$ cat config.mk
export PLATFORM = asap7
export DESIGN_NAME = book_digit_loader_flat
export DESIGN_NICKNAME = d
export VERILOG_FILES = /design/src/rtl/book_digit_loader_if.sv /design/src/rtl/book_digit_loader.sv /design/src/flat_wrapper.sv
export SDC_FILE = /design/constraint.sdc
export NUM_CORES = 1
export LEC_CHECK = 0
export ABC_AREA = 0
export BUFFER_PORTS_ARGS = -buffer_cell BUFx2_ASAP7_75t_R
export CAP_MARGIN = 20
export CELL_PAD_IN_SITES_DETAIL_PLACEMENT = 0
export CELL_PAD_IN_SITES_GLOBAL_PLACEMENT = 1
export CORE_UTILIZATION = 34
export CORNER = BC
export CTS_BUF_LIST = BUFx8_ASAP7_75t_R
export DETAILED_ROUTE_END_ITERATION = 16
export GPL_ROUTABILITY_DRIVEN = 0
export HOLD_SLACK_MARGIN = 15.0
export PLACE_DENSITY = 0.67
export SLEW_MARGIN = 15
export SYNTH_ARGS = -nofsm -noshare
export SYNTH_HDL_FRONTEND = slang
export SYNTH_SLANG_ARGS = --single-unit
$ cat constraint.sdc
# times in ps, capacitances in fF
create_clock -name clk -period 320 [get_ports clk]
set_clock_uncertainty 5 [all_clocks]
set_input_delay 64 -clock clk [delete_from_list [all_inputs] [get_ports clk]]
set_output_delay 64 -clock clk [all_outputs]
set_load 10 [all_outputs]
$ cat src/rtl/book_digit_loader_if.sv
// Update handshake and frame-buffer write port for book_digit_loader.
// The slave modport is the loader; the master modport is the upstream/frame-buffer side.
interface book_digit_loader_if #(
    parameter int VALUE_W = 32
);
    logic               upd_valid;
    logic               upd_ready;
    logic               upd_row;
    logic [VALUE_W-1:0] upd_value;
    logic               fb_we;
    logic               fb_row;
    logic [3:0]         fb_col;
    logic [5:0]         fb_data;
    logic               busy;
    logic               done;

    modport master (
        output upd_valid, upd_row, upd_value,
        input  upd_ready, fb_we, fb_row, fb_col, fb_data, busy, done
    );

    modport slave (
        input  upd_valid, upd_row, upd_value,
        output upd_ready, fb_we, fb_row, fb_col, fb_data, busy, done
    );
endinterface

$ cat src/rtl/book_digit_loader.sv
// Binary-to-decimal glyph loader for the order-book frame buffer (double-dabble, MSD first).
// Optional macro LEADING_ZERO_BLANK_EN blanks zeros left of the most significant nonzero digit.
module book_digit_loader #(
    parameter int VALUE_W     = 32,
    parameter int NUM_DIGITS  = 10,
    parameter int BLANK_GLYPH = 10,
    parameter int ERR_GLYPH   = 11
) (
    input  logic               clk,
    input  logic               reset_n,
    book_digit_loader_if.slave bus
);

    localparam int BCD_W = NUM_DIGITS * 4;
    localparam int CNT_W = (VALUE_W > 1) ? $clog2(VALUE_W) : 1;
    localparam logic [CNT_W-1:0] CNT_LAST = CNT_W'(VALUE_W - 1);
    localparam logic [3:0]       COL_LAST = 4'(NUM_DIGITS - 1);

    typedef enum logic [1:0] {IDLE, CONVERT, WRITE, DONE} state_t;

    state_t             state_r;
    state_t             state_next;
    logic               row_r;
    logic [VALUE_W-1:0] value_sr_r;
    logic [BCD_W-1:0]   bcd_r;
    logic               ovf_r;
    logic [CNT_W-1:0]   cnt_r;
    logic [3:0]         col_r;
    logic               fb_we_r;
    logic [5:0]         fb_data_r;
    logic               busy_r;
    logic               done_r;

    logic [BCD_W-1:0]   bcd_adj_s;
    logic [BCD_W-1:0]   bcd_shift_s;
    logic               carry_s;
    logic [BCD_W-1:0]   src_bcd_s;
    logic               src_ovf_s;
    logic [3:0]         next_col_s;
    logic [3:0]         digit_s;
    logic               blank_s;
    logic [5:0]         glyph_s;
`ifdef LEADING_ZERO_BLANK_EN
    logic               seen_r;
    logic               seen_in_s;
    logic               nonzero_s;
`endif

    // Add 3 to every nibble that is 5 or more, ahead of the left shift.
    function automatic logic [BCD_W-1:0] dabble_adjust(input logic [BCD_W-1:0] bcd);
        logic [BCD_W-1:0] res;
        res = bcd;
        for (int i = 0; i < NUM_DIGITS; i++) begin
            res[i*4 +: 4] = (bcd[i*4 +: 4] >= 4'd5) ? (bcd[i*4 +: 4] + 4'd3) : bcd[i*4 +: 4];
        end
        return res;
    endfunction

    // Column 0 is the most significant nibble of the BCD register.
    function automatic logic [3:0] digit_at(input logic [BCD_W-1:0] bcd, input logic [3:0] col);
        int idx;
        if (int'(col) < NUM_DIGITS) begin
            idx = NUM_DIGITS - 1 - int'(col);
        end else begin
            idx = 0;
        end
        return bcd[idx*4 +: 4];
    endfunction

    function automatic logic [5:0] glyph_of(input logic [3:0] digit, input logic ovf, input logic blank);
        logic [5:0] g;
        if (ovf) begin
            g = 6'(ERR_GLYPH);
        end else if (blank) begin
            g = 6'(BLANK_GLYPH);
        end else begin
            g = {2'b00, digit};
        end
        return g;
    endfunction

    // Next-state logic for the load sequence.
    always_comb begin
        state_next = state_r;
        case (state_r)
            IDLE:    if (bus.upd_valid)       state_next = CONVERT; else state_next = IDLE;
            CONVERT: if (cnt_r == CNT_LAST)   state_next = WRITE;   else state_next = CONVERT;
            WRITE:   if (col_r == COL_LAST)   state_next = DONE;    else state_next = WRITE;
            DONE:    state_next = IDLE;
            default: state_next = IDLE;
        endcase
    end

    // Shift step and glyph for the column written on the following cycle.
    always_comb begin
        bcd_adj_s   = dabble_adjust(bcd_r);
        bcd_shift_s = {bcd_adj_s[BCD_W-2:0], value_sr_r[VALUE_W-1]};
        carry_s     = bcd_adj_s[BCD_W-1];
        // On the last conversion cycle the glyph comes from the post-shift value.
        if (state_r == CONVERT) begin
            src_bcd_s  = bcd_shift_s;
            src_ovf_s  = ovf_r | carry_s;
            next_col_s = 4'd0;
        end else begin
            src_bcd_s  = bcd_r;
            src_ovf_s  = ovf_r;
            next_col_s = col_r + 4'd1;
        end
        digit_s = digit_at(src_bcd_s, next_col_s);
`ifdef LEADING_ZERO_BLANK_EN
        seen_in_s = (state_r == CONVERT) ? 1'b0 : seen_r;
        nonzero_s = (digit_s != 4'd0);
        blank_s   = !seen_in_s && !nonzero_s && (next_col_s != COL_LAST);
`else
        blank_s   = 1'b0;
`endif
        glyph_s = glyph_of(digit_s, src_ovf_s, blank_s);
    end

    // State, datapath and registered outputs.
    always_ff @(posedge clk) begin
        if (!reset_n) begin
            state_r    <= IDLE;
            row_r      <= 1'b0;
            value_sr_r <= '0;
            bcd_r      <= '0;
            ovf_r      <= 1'b0;
            cnt_r      <= '0;
            col_r      <= 4'd0;
            fb_we_r    <= 1'b0;
            fb_data_r  <= 6'd0;
            busy_r     <= 1'b0;
            done_r     <= 1'b0;
`ifdef LEADING_ZERO_BLANK_EN
            seen_r     <= 1'b0;
`endif
        end else begin
            state_r <= state_next;
            busy_r  <= (state_next != IDLE);
            done_r  <= (state_next == DONE);
            fb_we_r <= (state_next == WRITE);
            case (state_r)
                IDLE: begin
                    if (bus.upd_valid) begin
                        row_r      <= bus.upd_row;
                        value_sr_r <= bus.upd_value;
                        bcd_r      <= '0;
                        ovf_r      <= 1'b0;
                        cnt_r      <= '0;
                    end
                end
                CONVERT: begin
                    bcd_r      <= bcd_shift_s;
                    value_sr_r <= {value_sr_r[VALUE_W-2:0], 1'b0};
                    ovf_r      <= ovf_r | carry_s;
                    cnt_r      <= cnt_r + CNT_W'(1);
                end
                default: begin
                end
            endcase
            if (state_next == WRITE) begin
                col_r     <= next_col_s;
                fb_data_r <= glyph_s;
`ifdef LEADING_ZERO_BLANK_EN
                seen_r    <= seen_in_s | nonzero_s;
`endif
            end
        end
    end

    assign bus.upd_ready = (state_r == IDLE);
    assign bus.fb_we     = fb_we_r;
    assign bus.fb_row    = row_r;
    assign bus.fb_col    = col_r;
    assign bus.fb_data   = fb_data_r;
    assign bus.busy      = busy_r;
    assign bus.done      = done_r;

endmodule

$ cat src/flat_wrapper.sv
// flat-port wrapper written by rule: the top's interface ports become plain ports
module book_digit_loader_flat 
#(
    parameter int VALUE_W     = 32,
    parameter int NUM_DIGITS  = 10,
    parameter int BLANK_GLYPH = 10,
    parameter int ERR_GLYPH   = 11
)
  (clk, reset_n, bus_upd_valid, bus_upd_row, bus_upd_value, bus_upd_ready, bus_fb_we, bus_fb_row, bus_fb_col, bus_fb_data, bus_busy, bus_done);
  book_digit_loader_if #(.VALUE_W(VALUE_W)) bus_i ();
  input  logic clk;
  input  logic reset_n;
  input wire logic [$bits(bus_i.upd_valid)-1:0] bus_upd_valid;
  input wire logic [$bits(bus_i.upd_row)-1:0] bus_upd_row;
  input wire logic [$bits(bus_i.upd_value)-1:0] bus_upd_value;
  output wire logic [$bits(bus_i.upd_ready)-1:0] bus_upd_ready;
  output wire logic [$bits(bus_i.fb_we)-1:0] bus_fb_we;
  output wire logic [$bits(bus_i.fb_row)-1:0] bus_fb_row;
  output wire logic [$bits(bus_i.fb_col)-1:0] bus_fb_col;
  output wire logic [$bits(bus_i.fb_data)-1:0] bus_fb_data;
  output wire logic [$bits(bus_i.busy)-1:0] bus_busy;
  output wire logic [$bits(bus_i.done)-1:0] bus_done;
  assign bus_i.upd_valid = bus_upd_valid;
  assign bus_i.upd_row = bus_upd_row;
  assign bus_i.upd_value = bus_upd_value;
  assign bus_upd_ready = bus_i.upd_ready;
  assign bus_fb_we = bus_i.fb_we;
  assign bus_fb_row = bus_i.fb_row;
  assign bus_fb_col = bus_i.fb_col;
  assign bus_fb_data = bus_i.fb_data;
  assign bus_busy = bus_i.busy;
  assign bus_done = bus_i.done;
  book_digit_loader #(.VALUE_W(VALUE_W), .NUM_DIGITS(NUM_DIGITS), .BLANK_GLYPH(BLANK_GLYPH), .ERR_GLYPH(ERR_GLYPH)) u_core (.clk(clk), .reset_n(reset_n), .bus(bus_i));
endmodule
==> impl_metrics.ini, run 1 <==
[outcome]
status = completed

[yosys]
yosysWarnings = 1
synthCells = 656
synth.distinct_cells = 44
synth_top_cell_by_area = DFFHQNx1
synth_flop_cell = DFFHQNx1
ys_ff_latch = 92
yosysTopAreaCellShare_pct = 31.91
synth_area_um2 = 84.07
syn_area_per_cell_um2 = 0.1282
synthTopCellsByArea = DFFHQNx1 (32%), AOI211x1 (6.9%), OA211x2 (6.7%)
async_flop_share_pct = 0
synth.yosys.seq_area_share_pct = 31.91

[pwr]
p_leak_nw = 53.38
ir_drop_mv = 2.984
power_uw = 946.7
power_density_nw_per_um2 = 10560

[cts]
cts_sinks = 92
ctsHtreeMaxLevel = 3
insertion_delay_ps = 43
cts_setup_buffers = 0
cts_buffers = 9
ctsHoldBuffers = 0
clk_pin_slew_ps = 16
root_buffer = BUFx8
cts_tree = done
cts_buffer_depth = 2
cts_resized = 0

[final_layout]
multi_input_area_um2 = 48.97
syn2layout_area_growth_pct = 6.643
layout_commonest_cell = DFFHQNx1
drive_gt1_share_pct = 35.78
fillCellCount = 1118
nets = 699
n_antenna_cell = 0
layout_common_cells = DFFHQNx1 (92), NAND2x1 (60), INVx1 (50)
regArea_um2 = 26.83

[sta]
rsz0062_at_grt = false
relSlewSlack_pct = 58.62
finalSetupTns_ps = 0
tightest_slew_ps = 132.4
setup_viol = 0
slew_viol_final = 0
fin_crit_sh_pct = 82.82
fin_crit_ps = 265.0
hold_ws_ps = 32.46
finalHoldViolCount = 0
max_freq_mhz = 3773

[global_route]
overflow = 0
grt_use_total_pct = 6.772
grt_first_pass_wirelength_um = 2822
grt_pass1_vias = 5484
grt_max_degree = 49

[detailed_routing]
drt_iter0_drc = 187
viasPerCell = 7.652
drcViolationCount = 0
dr.pass1.iters = 4
wl_um = 1764
wl_per_cell_um = 2.256
dr_total_vias = 5984
ant_nets = 0

[die]
die_w_um = 17.72
ioPinCount = 51
core_area_um2 = 241.0
initial_core_util_pct = 34.88
dieArea_um2 = 314.1
die_y_um = 17.72
rows = 57

[place]
port_buffers = 48
dp_hpwl_um = 1204

[setup_path]
regToRegSetupSlack_ps = 55
critPathLaunchType = flip-flop
crit_fanout = 12
worstSetupPathType = flip-flop to flip-flop
critPathCaptureType = flip-flop
cp.arrival_ps = 296
cp.required_ps = 351

[job]
drv_cap = 0

[hold_path]
hp-class = input pin to flip-flop
path summary, 6_finish.rpt:
path / to / startpoint / depth (start not counted)
worst min register to register: u_core.value_sr_r[2] / u_core.value_sr_r[2] / 1
worst max-delay path: u_core.bus.fb_data[1] / u_core.bus.fb_col[0] / 6
worst min-delay path: u_core.bus.fb_we / reset_n / 2
worst max register to register: u_core.bus.fb_data[1] / u_core.bus.fb_col[0] / 6
sequential cells by signal (all words and copies together) (netlist names):
signal and count:
u_core.bus.fb_we 1, u_core.cnt_r 5, u_core.bus.fb_data 4, u_core.state_r 2, u_core.bus.fb_row 1, u_core.bus.busy 1
u_core.bcd_r 40, u_core.value_sr_r 32, u_core.bus.done 1, u_core.bus.fb_col 4, u_core.ovf_r 1
logic make-up after synthesis:
kind of cell / count (synthesis) / share of synthesized area (%)
buffers and inverters: 121 / 9.781
XOR/XNOR: 10 / 1.925
AO/OA/AOI/OAI: 252 / 36.46
other: 1 / 0.05203
flip-flops: 92 / 31.91
AND/OR/NAND/NOR: 180 / 19.88
critical path, cell delays in order, from the launching register on:
cell and delay, ps:
DFFHQNx1 68, NOR3x2 33, AO221x1 49, OA211x2 41
OR3x1 22, AOI221x1 13, AO31x2 23
per-stage QoR:
step                      area, µm²  setup WS [ps]  instances  util (%)
after CTS                     89.65          56.60        782     37.20
after floorplan               84.11          89.68        657         -
after global placement        86.62          54.74        766     35.94
after detailed placement      86.62          54.52        766     35.94
final                         89.65          54.97        782     37.20
after global routing          89.65          45.92        782     37.20
area by class of cell:
class | instances | share of cell area, %
clock buffer | 9 | 1.756
clock inverter | 7 | 1.626
inverter | 54 | 2.797
multi-input combinational | 442 | 54.63
sequential | 92 | 29.92
tap | 114 | 3.708
tie | 2 | 0.09758
timing repair buffer | 62 | 5.464
synthesized netlist by cell type, types with 9 or more instances:
master	number
AND3x1	27
AND2x2	34
NAND2x1	60
NOR2x1	16
AOI211x1	33
AO21x1	49
OAI21x1	17
AND4x1	12
INVx1	50
OA211x2	48
XNOR2x2	9
DFFHQNx1	92
OA21x2	46
OAI22x1	9
AO32x1	18
BUFx2	50
AOI21x1	13
where the power goes:
group	switching [mW]	leakage [nW]	internal, mW
Sequential	0.0101	15.0	0.451
Combinational	0.0775	36.2	0.0564
Clock	0.200	2.16	0.152
metal layers:
| layer | GRT usage [%] | vias to the layer above | share of wire, % | wire, µm |
|---|---|---|---|---|
| M2 | 16.15 | 3318 | 42 | 741 |
| M3 | 13.53 | 274 | 49 | 870 |
| M7 | 0 | - | 0 | 0 |
| M4 | 1.390 | 39 | 6.0 | 106 |
| M1 | - | 2353 | - | - |
| M6 | 0 | 0 | 0 | 0 |
| M5 | 1.844 | 0 | 2.6 | 45 |
Power figures use the tool's default switching activity.
==> inputs of run 2 (changes only) <==
Settings changed: PLACE_DENSITY 0.67 to 0.69.
Clock period 320 ps to 227 ps, I/O delays scaled along.
==> run 2 against run 1 <==
Effect of this change: sequential cell count did not move; wire length rose by 2.6%; final area rose by 2.9%; first-iteration DRC count fell by 30%; combinational power rose by 50%; maximum frequency rose by 18%; cell count rose by 3.7%; worst setup slack got worse by 52 ps; sequential power rose by 41%; largest cell class unchanged; largest power group unchanged.
==> impl_metrics.ini, run 2 (synthesized netlist as in run 1, its figures left out) <==
[global_route]
overflow = 0
grt_pass1_vias = 5560
grt_max_degree = 43
grt_use_total_pct = 6.933
grt_first_pass_wirelength_um = 2867

[die]
initial_core_util_pct = 34.88
rows = 57
ioPinCount = 51
dieArea_um2 = 314.1
core_area_um2 = 241.0
die_y_um = 17.72
die_w_um = 17.72

[sta]
fin_crit_ps = 223.9
setup_viol = 0
finalHoldViolCount = 0
slew_viol_final = 0
max_freq_mhz = 4466
finalSetupTns_ps = 0
rsz0062_at_grt = false
relSlewSlack_pct = 74.55
fin_crit_sh_pct = 98.64
hold_ws_ps = 18.07
tightest_slew_ps = 81.43

[detailed_routing]
wl_um = 1809
dr.pass1.iters = 3
ant_nets = 0
dr_total_vias = 6126
wl_per_cell_um = 2.231
drcViolationCount = 0
viasPerCell = 7.554
drt_iter0_drc = 131

[cts]
ctsHtreeMaxLevel = 3
cts_buffer_depth = 2
clk_pin_slew_ps = 15
cts_setup_buffers = 0
root_buffer = BUFx8
ctsHoldBuffers = 0
insertion_delay_ps = 43
cts_tree = done
cts_buffers = 9
cts_sinks = 92
cts_resized = 0

[final_layout]
n_antenna_cell = 0
syn2layout_area_growth_pct = 9.712
nets = 728
layout_common_cells = DFFHQNx1 (91), NAND2x1 (60), INVx1 (49), AO21x1 (49)
layout_commonest_cell = DFFHQNx1
regMostFlops = u_core.bcd_r
postLayoutCoreUtil_pct = 38.27
reg.largest.list = u_core.bcd_r: 40 flops, u_core.value_sr_r: 32 flops, u_core.cnt_r: 5 flops
drive_gt1_share_pct = 38.74
fillCellCount = 1125
largest_reg_flops = 40
postLayoutCellArea_um2 = 92.23

[pwr]
power_density_nw_per_um2 = 14170
p_leak_nw = 57.65
ir_drop_mv = 6.013
power_mw = 1.307

[setup_path]
crit_fanout = 9
cp_num_buf_inv = 1
cp_slowest_cell = AO221x1
critPathLaunchType = flip-flop
cp.arrival_ps = 254
worstSetupPathType = flip-flop to flip-flop
cp_top_family = compound AO/OA/AOI/OAI gates
cp_cell_sequence = BUFx6f, NOR3x2, AO221x1, OA211x2, OR3x1, AOI221x1, AO31x2
critPathCaptureType = flip-flop
cp.depth = 7
slowest_delay_ps = 42
cp.required_ps = 257
reg2regPathDepth = 7

[place]
port_buffers = 48
place_area_um2 = 89.75
dp_hpwl_um = 1307

[job]
drv_cap = 0

[outcome]
status = completed

[hold_path]
hp-class = input pin to flip-flop
hold_depth = 2
==> run 2: layout make-up <==
cell class | count | area (µm²) | share of cell area (%)
clock buffer | 9 | 1.575 | 1.707
clock inverter | 7 | 0.8894 | 0.9643
inverter | 54 | 2.522 | 2.735
multi-input combinational | 442 | 48.97 | 53.10
sequential | 92 | 26.84 | 29.10
tap | 114 | 3.324 | 3.604
tie | 2 | 0.08748 | 0.09485
timing repair buffer | 91 | 8.019 | 8.694
==> run 2: per-stage QoR <==
stage | setup WS [ps] | instances
3_3_place_gp | 3.908 | 795
2_1_floorplan | 8.905 | 657
6_report | 3.083 | 811
4_1_cts | 2.685 | 811
3_5_place_dp | -1.162 | 795
5_1_grt | 0.7123 | 811
==> run 2: layer usage <==
layer / global-route usage, % / vias up / wire length (µm)
M3: 14.02 / 344 / 900
M7: 0 / - / 0
M4: 1.710 / 27 / 141
M6: 0 / 0 / 0
M5: 1.259 / 0 / 27
M2: 16.62 / 3344 / 739
M1: - / 2411 / -
==> run 2: where the power goes <==
group | internal, mW | total, mW | leakage, nW | switching [mW]
clock | 0.204 | 0.455 | 1.95 | 0.251
combinational | 0.0882 | 0.201 | 40.6 | 0.113
sequential | 0.636 | 0.650 | 15.1 | 0.0140
==> run 2: path summary, 6_finish.rpt <==
kind                            slack [ps]               endpoint             startpoint
worst max-delay path                     3  u_core.bus.fb_data[1]   u_core.bus.fb_col[0]
worst min-delay path                    18      u_core.bus.fb_row            bus_upd_row
worst max register to register           3  u_core.bus.fb_data[1]   u_core.bus.fb_col[0]
worst min register to register          35  u_core.value_sr_r[18]  u_core.value_sr_r[18]
==> inputs of run 3 (changes only) <==
Settings changed: BUFFER_PORTS_ARGS -buffer_cell BUFx2_ASAP7_75t_R to not set, DONT_BUFFER_PORTS set to 1, PLACE_DENSITY 0.69 to 0.67.
==> run 3 against run 2 <==
Effect of this change: cell count down 2.1%; worst setup slack better by 6.7 ps; largest cell class unchanged; count of clock-buffer cells in the layout grew 1; largest power group unchanged; sequential power is essentially flat.
==> impl_metrics.ini, run 3 (synthesized netlist as in run 1, its figures left out) <==
[setup_path]
critPathCaptureType = flip-flop
crit_fanout = 7
cp.arrival_ps = 242
cp.required_ps = 252
worstSetupPathType = flip-flop to flip-flop
critPathLaunchType = flip-flop

[sta]
rsz0062_at_grt = false
finalHoldViolCount = 0
slew_viol_final = 0
setup_viol = 0
max_freq_mhz = 4605
tightest_slew_ps = 161.5
fin_crit_sh_pct = 95.67
fin_crit_ps = 217.2
relSlewSlack_pct = 49.54
timing.final.ws_setup_ps = 9.825

[pwr]
ir_drop_mv = 5.221
comb_power_share_pct = 14.8
power_mw = 1.329
pwr-share-clk_pct = 36.3
power.internal_uw = 944.9
p_leak_nw = 56.84
power_density_nw_per_um2 = 14550
power_switching_uw = 383.9
p_seq_share_pct = 48.9
p_sw_share_pct = 28.89

[global_route]
overflow = 0
grt_pass1_vias = 5589
grt_use_total_pct = 7.038
grt_first_pass_wirelength_um = 2911
grt_max_degree = 64

[cts]
root_buffer = BUFx8
cts_buffer_depth = 2
ctsHtreeMaxLevel = 3
cts_tree = done
cts_setup_buffers = 0
clk_pin_slew_ps = 15
cts_buffers = 9
cts_sinks = 92
insertion_delay_ps = 44

[detailed_routing]
wl_um = 1860
wl_per_cell_um = 2.343
ant_nets = 0
dr_total_vias = 6164
drt_iter0_drc = 176
viasPerCell = 7.763
drcViolationCount = 0
dr.pass1.iters = 4

[die]
initial_core_util_pct = 34.88
die_y_um = 17.72
rows = 57
core_area_um2 = 241.0
dieArea_um2 = 314.1
die_w_um = 17.72
ioPinCount = 51

[final_layout]
syn2layout_area_growth_pct = 8.655
nets = 711
reg.largest.list = u_core.bcd_r: 40 flops, u_core.value_sr_r: 32 flops, u_core.cnt_r: 5 flops
layout_common_cells = DFFHQNx1 (91), NAND2x1 (60), INVx1 (49), AO21x1 (49), OA211x2 (48)
postLayoutCoreUtil_pct = 37.90
regMostFlops = u_core.bcd_r
n_antenna_cell = 0
layout_commonest_cell = DFFHQNx1
largest_reg_flops = 40
fillCellCount = 1119
drive_gt1_share_pct = 37.35

[hold_path]
hp-class = input pin to flip-flop

[job]
drv_cap = 0

[outcome]
status = completed

[place]
dp_hpwl_um = 1288
dp_slack_ps = -0.7835
port_buffers = 0
run 3: per-layer routing:
metal / vias up / routed length (µm) / GRT usage, %
M7: - / 0 / 0
M6: 0 / 2 / 0
M5: 4 / 24 / 1.055
M4: 28 / 126 / 2.043
M3: 276 / 907 / 13.90
M2: 3479 / 799 / 17.16
M1: 2377 / - / -
run 3: final cells by class:
type	instances	area [µm²]	area share, %
tap	114	3.324	3.639
inverter	54	2.522	2.761
timing repair buffer	74	6.736	7.374
multi-input combinational	442	48.99	53.63
clock inverter	6	1.094	1.197
sequential	92	26.84	29.39
clock buffer	10	1.750	1.915
tie	2	0.08748	0.09577
run 3: worst paths after layout:
path / cells after the start / start / slack [ps] / end
min reg2reg: 1 / u_core.value_sr_r[16] / 35 / u_core.value_sr_r[16]
max: 5 / u_core.cnt_r[4] / 10 / u_core.bus.fb_col[2]
max reg2reg: 5 / u_core.cnt_r[4] / 10 / u_core.bus.fb_col[2]
min: 3 / bus_upd_value[2] / 16 / u_core.value_sr_r[2]
run 3: stage by stage:
step           setup TNS, ps  instances  cell area [µm²]  hold WS, ps
2_1_floorplan              0        657            84.13        33.08
4_1_cts                    0        792            91.17        15.03
5_1_grt                    0        794            91.34        15.21
3_5_place_dp         -0.7835        748            86.28        34.19
3_3_place_gp               0        748            86.28        34.30
6_report                   0        794            91.34        15.81
run 3: repair_timing:
action,4_1_cts,5_1_grt
gates resized for setup,0,2
hold endpoints to repair,71,2
setup endpoints to repair,0,1
hold buffers,28,2
run 3: power by group through the flow:
stage	combinational (mW)	sequential (mW)	clock (mW)
after floorplan	0.164	0.669	0
after global placement	0.176	0.671	0
after detailed placement	0.177	0.671	0
after CTS	0.196	0.651	0.489
after global routing	0.206	0.651	0.506
final	0.197	0.650	0.482
run 3: critical path: stages (launching register included):
cell	delay (ps)
DFFHQNx1	44
OR5x1	38
OR3x2	30
AO32x1	38
OR5x1	38
AOI21x1	10
